File: src/rtl/mem_arb_pkg.sv
// Shared types and constants for the IF/DM memory port arbiter.
// The state encoding is fixed so that IDLE decodes as all zeros.
package mem_arb_pkg;

  localparam int ADDR_W_DEF       = 64;
  localparam int DATA_W_DEF       = 64;
  localparam int STARVE_LIMIT_DEF = 4;
  localparam int TIMEOUT_DEF      = 16;

  localparam logic [2:0] FUNCT3_WORD = 3'b010;

  typedef enum logic [2:0] {
    IDLE    = 3'd0,
    BUSY_IF = 3'd1,
    BUSY_DM = 3'd2,
    RESP_IF = 3'd3,
    RESP_DM = 3'd4
  } arb_state_e;

endpackage

File: src/rtl/arb_timeout_timer.sv
// Backend watchdog. Loaded on clr and counted down while en is high, so
// expire asserts once TIMEOUT-1 enabled cycles have elapsed since the clear.
module arb_timeout_timer #(
  parameter int TIMEOUT = 16
) (
  input  logic clk,
  input  logic reset,
  input  logic clr,
  input  logic en,
  output logic expire
);

  localparam logic [7:0] LOAD_VAL = 8'(TIMEOUT - 1);

  logic [7:0] count_q;

  always_ff @(posedge clk or negedge reset) begin
    if (!reset) begin
      count_q <= '0;
    end else if (clr) begin
      count_q <= LOAD_VAL;
    end else if (en && (count_q != 8'd0)) begin
      count_q <= count_q - 8'd1;
    end
  end

  assign expire = (count_q == 8'd0);

endmodule

File: src/rtl/mem_port_arbiter.sv
// Arbitrates one single-ported backend memory between instruction fetch and
// data memory. DM has priority; a grant streak counter lets IF through.
//
// state   | meaning
// --------+-------------------------------------------------------------
// IDLE    | no transaction; grant decision taken here
// BUSY_IF | IF access issued on the backend, waiting for mem_ack/timeout
// BUSY_DM | DM access issued on the backend, waiting for mem_ack/timeout
// RESP_IF | if_ready pulse (bus_err if the access timed out)
// RESP_DM | dm_ready pulse (bus_err if the access timed out)
module mem_port_arbiter
  import mem_arb_pkg::*;
#(
  parameter int ADDR_W       = ADDR_W_DEF,
  parameter int DATA_W       = DATA_W_DEF,
  parameter int STARVE_LIMIT = STARVE_LIMIT_DEF,
  parameter int TIMEOUT      = TIMEOUT_DEF
) (
  input  logic              clk,
  input  logic              reset,
  input  logic              if_req,
  input  logic [ADDR_W-1:0] if_addr,
  output logic [31:0]       if_rdata,
  output logic              if_ready,
  output logic              if_stall,
  input  logic              dm_req,
  input  logic              dm_we,
  input  logic [ADDR_W-1:0] dm_addr,
  input  logic [DATA_W-1:0] dm_wdata,
  input  logic [2:0]        dm_funct3,
  output logic [DATA_W-1:0] dm_rdata,
  output logic              dm_ready,
  output logic              dm_stall,
  output logic              mem_req,
  output logic              mem_we,
  output logic [ADDR_W-1:0] mem_addr,
  output logic [DATA_W-1:0] mem_wdata,
  output logic [2:0]        mem_funct3,
  input  logic              mem_ack,
  input  logic [DATA_W-1:0] mem_rdata,
  output logic              bus_err
);

  localparam logic [3:0] STREAK_MAX = 4'(STARVE_LIMIT);

  arb_state_e        state_q, state_d;
  logic [3:0]        streak_q;
  logic [3:0]        streak_inc;
  logic              busy;
  logic              timer_exp;
  logic              err_q;
  logic              if_ready_q, dm_ready_q;
  logic [31:0]       if_rdata_q;
  logic [DATA_W-1:0] dm_rdata_q;
  logic              mem_req_q, mem_we_q;
  logic [ADDR_W-1:0] mem_addr_q;
  logic [DATA_W-1:0] mem_wdata_q;
  logic [2:0]        mem_funct3_q;

  assign busy       = (state_q == BUSY_IF) || (state_q == BUSY_DM);
  assign streak_inc = (streak_q == STREAK_MAX) ? streak_q : streak_q + 4'd1;

  arb_timeout_timer #(.TIMEOUT(TIMEOUT)) u_timer (
    .clk    (clk),
    .reset  (reset),
    .clr    (state_q == IDLE),
    .en     (busy),
    .expire (timer_exp)
  );

  always_ff @(posedge clk or negedge reset) begin
    if (!reset) state_q <= IDLE;
    else        state_q <= state_d;
  end

  always_comb begin
    state_d = state_q;
    case (state_q)
      IDLE: begin
        if (dm_req && if_req)
          state_d = (streak_q == STREAK_MAX) ? BUSY_IF : BUSY_DM;
        else if (dm_req)
          state_d = BUSY_DM;
        else if (if_req)
          state_d = BUSY_IF;
      end
      // an ack arriving on the expiry cycle still completes normally
      BUSY_IF: if (mem_ack || timer_exp) state_d = RESP_IF;
      BUSY_DM: if (mem_ack || timer_exp) state_d = RESP_DM;
      RESP_IF: state_d = IDLE;
      RESP_DM: state_d = IDLE;
      default: state_d = IDLE;
    endcase
  end

  always_ff @(posedge clk or negedge reset) begin
    if (!reset) begin
      if_ready_q   <= 1'b0;
      dm_ready_q   <= 1'b0;
      err_q        <= 1'b0;
      streak_q     <= '0;
      if_rdata_q   <= '0;
      dm_rdata_q   <= '0;
      mem_req_q    <= 1'b0;
      mem_we_q     <= 1'b0;
      mem_addr_q   <= '0;
      mem_wdata_q  <= '0;
      mem_funct3_q <= '0;
    end else begin
      if_ready_q <= (state_d == RESP_IF);
      dm_ready_q <= (state_d == RESP_DM);
      err_q      <= busy && timer_exp && !mem_ack;

      if (state_q == IDLE) begin
        if (state_d == BUSY_DM) begin
          mem_req_q    <= 1'b1;
          mem_we_q     <= dm_we;
          mem_addr_q   <= dm_addr;
          mem_wdata_q  <= dm_wdata;
          mem_funct3_q <= dm_funct3;
          streak_q     <= if_req ? streak_inc : 4'd0;
        end else if (state_d == BUSY_IF) begin
          mem_req_q    <= 1'b1;
          mem_we_q     <= 1'b0;
          mem_addr_q   <= if_addr;
          mem_wdata_q  <= '0;
          mem_funct3_q <= FUNCT3_WORD;
          streak_q     <= 4'd0;
        end
      end

      if (busy && (mem_ack || timer_exp)) begin
        mem_req_q <= 1'b0;
        if (state_q == BUSY_IF)
          if_rdata_q <= mem_ack ? mem_rdata[31:0] : 32'd0;
        else
          dm_rdata_q <= mem_ack ? mem_rdata : '0;
      end
    end
  end

  assign if_ready   = if_ready_q;
  assign dm_ready   = dm_ready_q;
  assign bus_err    = err_q;
  assign if_rdata   = if_rdata_q;
  assign dm_rdata   = dm_rdata_q;
  assign mem_req    = mem_req_q;
  assign mem_we     = mem_we_q;
  assign mem_addr   = mem_addr_q;
  assign mem_wdata  = mem_wdata_q;
  assign mem_funct3 = mem_funct3_q;
  assign if_stall   = if_req & ~if_ready_q;
  assign dm_stall   = dm_req & ~dm_ready_q;

endmodule
File: config.mk
export PLATFORM = ihp-sg13g2
export DESIGN_NAME = mem_port_arbiter
export DESIGN_NICKNAME = d
export VERILOG_FILES = /design/src/rtl/mem_arb_pkg.sv /design/src/rtl/arb_timeout_timer.sv /design/src/rtl/mem_port_arbiter.sv
export SDC_FILE = /design/constraint.sdc
export NUM_CORES = 1
export LEC_CHECK = 0
export BUFFER_PORTS_ARGS = -buffer_cell sg13g2_buf_4
export CAP_MARGIN = 20
export CORE_MARGIN = 24
export CORE_UTILIZATION = 52
export DETAILED_ROUTE_END_ITERATION = 7
export HOLD_SLACK_MARGIN = 0.02
export PLACE_DENSITY = 0.87
export SETUP_SLACK_MARGIN = 0.4
export SYNTH_ARGS = -nofsm -noshare
export SYNTH_HDL_FRONTEND = slang
export SYNTH_SLANG_ARGS = --single-unit
File: constraint.sdc
create_clock -name clk -period 3.2 [get_ports clk]
set_clock_uncertainty 0.15 [all_clocks]
set_input_delay 0.64 -clock clk [delete_from_list [all_inputs] [get_ports clk]]
set_output_delay 0.64 -clock clk [all_outputs]
set_load 0.01 [all_outputs]
==> Yosys cells after proc, flatten, opt, wreduce, memory -nomap -nowiden <==
Cells that the tools add are included.
{ "op_classes": {"addsub": 2, "n_eq_ne": 8, "n_mux": 27, "n_bitwise": 5, "n_reduce_logical": 20} }
{ "ops": {"columns": ["cell", "count"], "rows": [
  ["2-to-1 mux 64 bit", 5],
  ["2-to-1 mux 32 bit", 1],
  ["2-to-1 mux 3 bit", 7],
  ["2-to-1 mux 4 bit", 4],
  ["2-to-1 mux 8 bit", 2],
  ["== test 3 x 2 -> 1 bit (second input constant)", 3],
  ["one-hot mux 3 bit (3 select lines)", 1],
  ["zero test 8 bit", 1],
  ["AND reduction 2 bit", 4],
  ["nonzero test 8 bit", 1],
  ["subtractor 8 x 1 -> 8 bit (second input constant)", 1],
  ["== test 3 x 1 -> 1 bit (second input constant)", 2],
  ["2-to-1 mux 1 bit", 6],
  ["nonzero test 2 bit", 3],
  ["logical AND 1 bit", 5],
  ["adder 4 x 1 -> 4 bit (second input constant)", 1],
  ["== test 4 x 3 -> 1 bit (second input constant)", 1],
  ["== test 3 bit (second input constant)", 1],
  ["zero test 3 bit", 1],
  ["inequality test 3 bit (second input constant)", 1],
  ["NOT 1 bit", 3],
  ["AND reduction 3 bit", 1],
  ["nonzero test 3 bit", 1],
  ["bitwise AND 1 bit", 2],
  ["other kinds (3)", 4]
]} }
{ "word_totals": {"reg_bits": 247, "output_inout_bits": 234, "word_cells": 75} }

==> Depth between registers and ports, before layout <==
{ "depth": {"word_depth": 9, "depth_mapped": 10, "mapped_depth_nobuf": 5} }

==> Hierarchy <==
Synthesis repeated with hierarchy kept, for this count alone.
{ "hier_totals": {"cells_unflattened": 999, "hier_area_um2": 18699.6} }
{ "modules_own_cells": {"columns": ["module", "n_inst", "cells_each", "area_each_um2", "seq_area_each_um2"], "rows": [
  ["mem_port_arbiter", 1, 955, 17968.4, 11659.3],
  ["arb_timeout_timer", 1, 44, 731.2, 391.9]
]} }

==> Worst setup path after synthesis <==
No wires, ideal clock.
{ "synth_timing": {"path_type": "in2reg", "start": "input if_req", "end": "register mem_addr_q[47], in the netlist mem_addr[47]", "arrival_time_ps": 1547, "required_ps": 2928, "path_slack_ps": 1381, "cell_stages": 8, "cell_sequence": "inv_1 > or4_2 > a22oi_1 > buf_8 > buf_16 > buf_16 > mux2_1 > mux2_1"} }
{ "synth_via": {"elab_chain_len": 7, "elab_cells_between_ends": 10, "cone_classes": "eq/ne: 2; mux: 5; reduce/logical: 3"} }
{ "synth_lines": {"columns": ["item", "line", "rtl"], "rows": [
  ["from (decl)", "mem_port_arbiter.sv:21", "input logic if_req,"],
  ["2-to-1 mux 3 bit", "mem_port_arbiter.sv:84", "else if (if_req)"],
  ["2-to-1 mux 3 bit", "mem_port_arbiter.sv:82", "else if (dm_req)"],
  ["2-to-1 mux 3 bit *", "mem_port_arbiter.sv:80", "if (dm_req && if_req)"],
  ["one-hot mux 3 bit (3 select lines) *", "mem_port_arbiter.sv:78", "case (state_q)"],
  ["== test 3 x 2 -> 1 bit / == test 3 x 1 -> 1 bit (equally long branches)", "mem_port_arbiter.sv:115, mem_port_arbiter.sv:122", null],
  ["nonzero test 2 bit (no source line)", null, null],
  ["AND reduction 2 bit (no source line)", null, null],
  ["to (signal assigned)", "mem_port_arbiter.sv:118", "mem_addr_q <= dm_addr;"],
  ["to (signal assigned)", "mem_port_arbiter.sv:125", "mem_addr_q <= if_addr;"],
  ["to (decl)", "mem_port_arbiter.sv:56", "logic [ADDR_W-1:0] mem_addr_q;"]
]} }
Mark *: on every way between the ends. The rest lies on a longest branch, timed or not.
A chain may end at the register's enable or synchronous reset.

==> Final worst setup path <==
{ "layout_timing": {"start": "input if_req", "end": "register mem_addr_q[58], in the netlist mem_addr[58]"} }
Same word-level chain as after synthesis.

==> impl_summary.txt <==
----------------------------------------------------
[Worst setup path]
  Cell mode on critical path ... sg13g2_buf_1
  Crit path capture type ... register
  Launch point of the critical path ... if_req
  Startpoint type of the worst setup path ... input pin
  Worst Path Arrival ... 2.15 ns
  FF-to-FF Start ... dm_ready$_DFF_PN0_
  Crit path max-delay cell type ... sg13g2_buf_1
  Peak fanout along the critical path ... 8
  Delay of the slowest critical-path stage ... 0.26 ns
  Required time of the critical path ... 3.22 ns
  Worst setup path class ... in2reg
  Cell breakdown of the critical path ... buf_4, inv_1, or4_2, a22oi_1, buf_1, buf_1, buf_1, mux2_1, mux2_1

[Clock tree]
  H-tree lvl count ... 3
  TritonCTS clock tree ... built
  Insertion delay of the later-clocked pin in the worst-skew pair ... 0.29 ns
  Maximum number of buffers from clock root to sink ... 3
  Clock-pin slew on the worst setup and hold paths ... 0.02 ns
  CTS root buffer ... sg13g2_buf_8
  Post_cts resized ... 0
  Clock buffers created by TritonCTS ... 40
  Hold buffer count at cts ... 0
  Post-CTS setup repair buffer count ... 0
  CTS sink count ... 246

[Timing]
  Count of final setup violators ... 0
  Setup repair after global routing missed its margin ... no
  Max-slew violation total from the final report ... 0
  Pins over their fanout limit ... 0
  Part of the cycle the worst path needs ... 66.8%
  Slew of the pin with the lowest slew margin ... 0.605 ns
  Final critical-path required period ... 2.14 ns
  Fmax ... 468 MHz
  Hold violation count in the final report ... 0
  Total Negative Setup Slacks ... 0 ns
  Tightest slew margin relative to the limit ... 75.9%

[Final layout]
  Synth-to-Final Area Change ... 47.8%
  Most common cell after layout, fill and taps aside ... sg13g2_buf_4
  Share of cells above drive strength 1 ... 38.1%
  Post-route design area ... 27800 µm²
  Total inserted antenna cells ... 0
  Commonest cells after routing, fill and taps aside ... sg13g2_buf_4 (498), sg13g2_dfrbpq_1 (246), sg13g2_inv_1 (175), sg13g2_a22oi_1 (133), sg13g2_mux2_1 (120)
  Final-stage net count ... 1741
  Count of fill cells added during filler insertion ... 1198

[Detailed routing]
  Via total after detailed routing ... 8669
  Detailed-route wire length per cell ... 37.3 µm
  Violation count after the first detailed-route iteration ... 677
  Detailed-routed wire length on Metal4 ... 1190 µm
  Amount of wire on Metal3 after detailed routing ... 25600 µm
  Post-detailed-route count of antenna-violating nets ... 0
  Post-detailed-route via-to-cell ratio ... 5.87
  DRT Pass-1 Iters ... 4
  Number of remaining DRC errors ... 0
  Routed length on Metal2 ... 28300 µm
  Total wire length after detailed routing ... 55000 µm

[Global routing]
  Sum of overflow across all layers after global routing ... 0
  Number of global-route vias before repair ... 9096
  Global-route wire length before repair ... 78700 µm
  Largest net degree at the start of global routing ... 9
  All-Layer GR Usage ... 12.4%
  Number of antenna violations at the first check in global routing ... 0

[Hold path]
  Worst min-delay path class ... reg2reg
  Startpoint of the worst hold path ... if_rdata[29]$_DFFE_PN0P_

[Power]
  Worst vdd ir ... 12.1 mV
  Power per standard cell area ... 491 nW/µm²
  Standby leakage power ... 772 nW

[Synth]
  Post-synthesis cell area ... 18800 µm²
  Primary FF master, synth ... sg13g2_dfrbpq_1
  Synth Area per Inst ... 21.4 µm²
  Sequential share of the synthesized area ... 64.0%
  Number of standard cells after synthesis ... 879
  Yosys reg bits ... 246
  Synth Net Count ... 1144
  Syn. warnings ... 1
  Unique masters post-synth ... 34

[Placement]
  Placed Instance Area ... 26200 µm²
  Post-DP HPWL ... 45200 µm
  Number of buffers inserted by port buffering ... 498
  Gp weighted congestion ... 0.651

[Floorplan]
  Boundary pin count ... 499
  Tapcells ... 0
  Chip width ... 238 µm
  Number of rows created at floorplan ... 49
  Die Footprint ... 56800 µm²
  Vert. Die Dim ... 238 µm
  Core area ... 35200 µm²
  Initial Utilization ... 53.5%

[Run]
  Count of maximum capacitance violations ... 0

[Run status]
  Outcome ... finished, final reports clean

----------------------------------------------------
-- cell type report --
class / count / area, µm² / area share [%]
sequential: 246 / 12100 / 43.3
timing repair buffer: 612 / 8080 / 29.0
multi-input combinational: 401 / 5070 / 18.2
clock buffer: 41 / 1660 / 5.98
inverter: 175 / 953 / 3.42
clock inverter: 1 / 7.26 / 0.0261
-- power by group --
part / switching (W) / internal (W)
logic: 0.00200 / 0.00250
registers: 0.000545 / 0.00607
clock network: 0.000882 / 0.00166
total: 0.00343 / 0.0102
-- cell usage after synthesis, drive strengths merged (2+ instances only) --
cell    number  area (µm²)
inv        175         953
a22oi      133        1440
o21ai       42         381
nor2         8        61.7
nor3        10        98.0
nand3b       2        25.4
nand2       37         269
nand3        3        27.2
dfrbpq     246       12100
buf         57         753
a21oi       10        96.2
and2         4        36.3
mux2       128        2340
nor4         5        76.2
or2          2        18.1
a21o         3        38.1
nand2b       7        68.9
-- state kept, by name, indices dropped and copies added, names as in the netlist --
signal	cells
dm_rdata	64
mem_addr	64
mem_wdata	64
if_rdata	32
u_timer.count_q	8
streak_q	4
mem_funct3	3
state_q	2
bus_err	1
dm_ready	1
if_ready	1
mem_req	1
mem_we	1
-- worst max-delay path, delay by kind of cell --
| family | cells | cell delay (ns) |
|---|---|---|
| simple gates | 1 | 0.25 |
| compound gates | 1 | 0.16 |
| buf+inv | 5 | 0.77 |
| mux | 2 | 0.33 |
-- metrics by stage --
step                      hold slack (ns)  util [%]  instances  total power (W)  setup WS, ns
after CTS                           0.149      79.1       1476           0.0137          1.06
after floorplan                     0.125         -        879          0.00876          1.38
final                               0.148      79.1       1476           0.0137          1.06
after global routing                0.162      79.1       1476           0.0142         0.951
after detailed placement            0.142      74.3       1434           0.0111         0.753
after global placement              0.127      74.3       1434           0.0109         0.802
-- layer usage --
layer	GRT usage [%]	vias to the layer above	share of wire, %
Metal2	30.4	4129	51
Metal3	20.4	161	47
Metal1	-	4379	-
Metal4	0.0755	0	2.2
Metal5	0	-	0
-- logic make-up after synthesis --
group	share of synthesized area (%)
AOI/OAI and AO/OA	10.5
xor gates and xnor gates	0.154
muxes	12.4
buffers and inverters	9.06
and+or+nand+nor	3.87
DFF	64.0
-- worst paths after layout --
kind	end	slack, ns	depth (start not counted)
max	mem_addr[58]$_DFFE_PN0P_	1.06	9
min	if_rdata[29]$_DFFE_PN0P_	0.15	2
max reg2reg	mem_addr[58]$_DFFE_PN0P_	1.17	9
max in group asynchronous	mem_wdata[4]$_DFFE_PN0P_	1.58	5
min in group asynchronous	mem_wdata[58]$_DFFE_PN0P_	0.42	1
min reg2reg	if_rdata[29]$_DFFE_PN0P_	0.15	2
No activity file was read; power rests on OpenSTA's default activity.
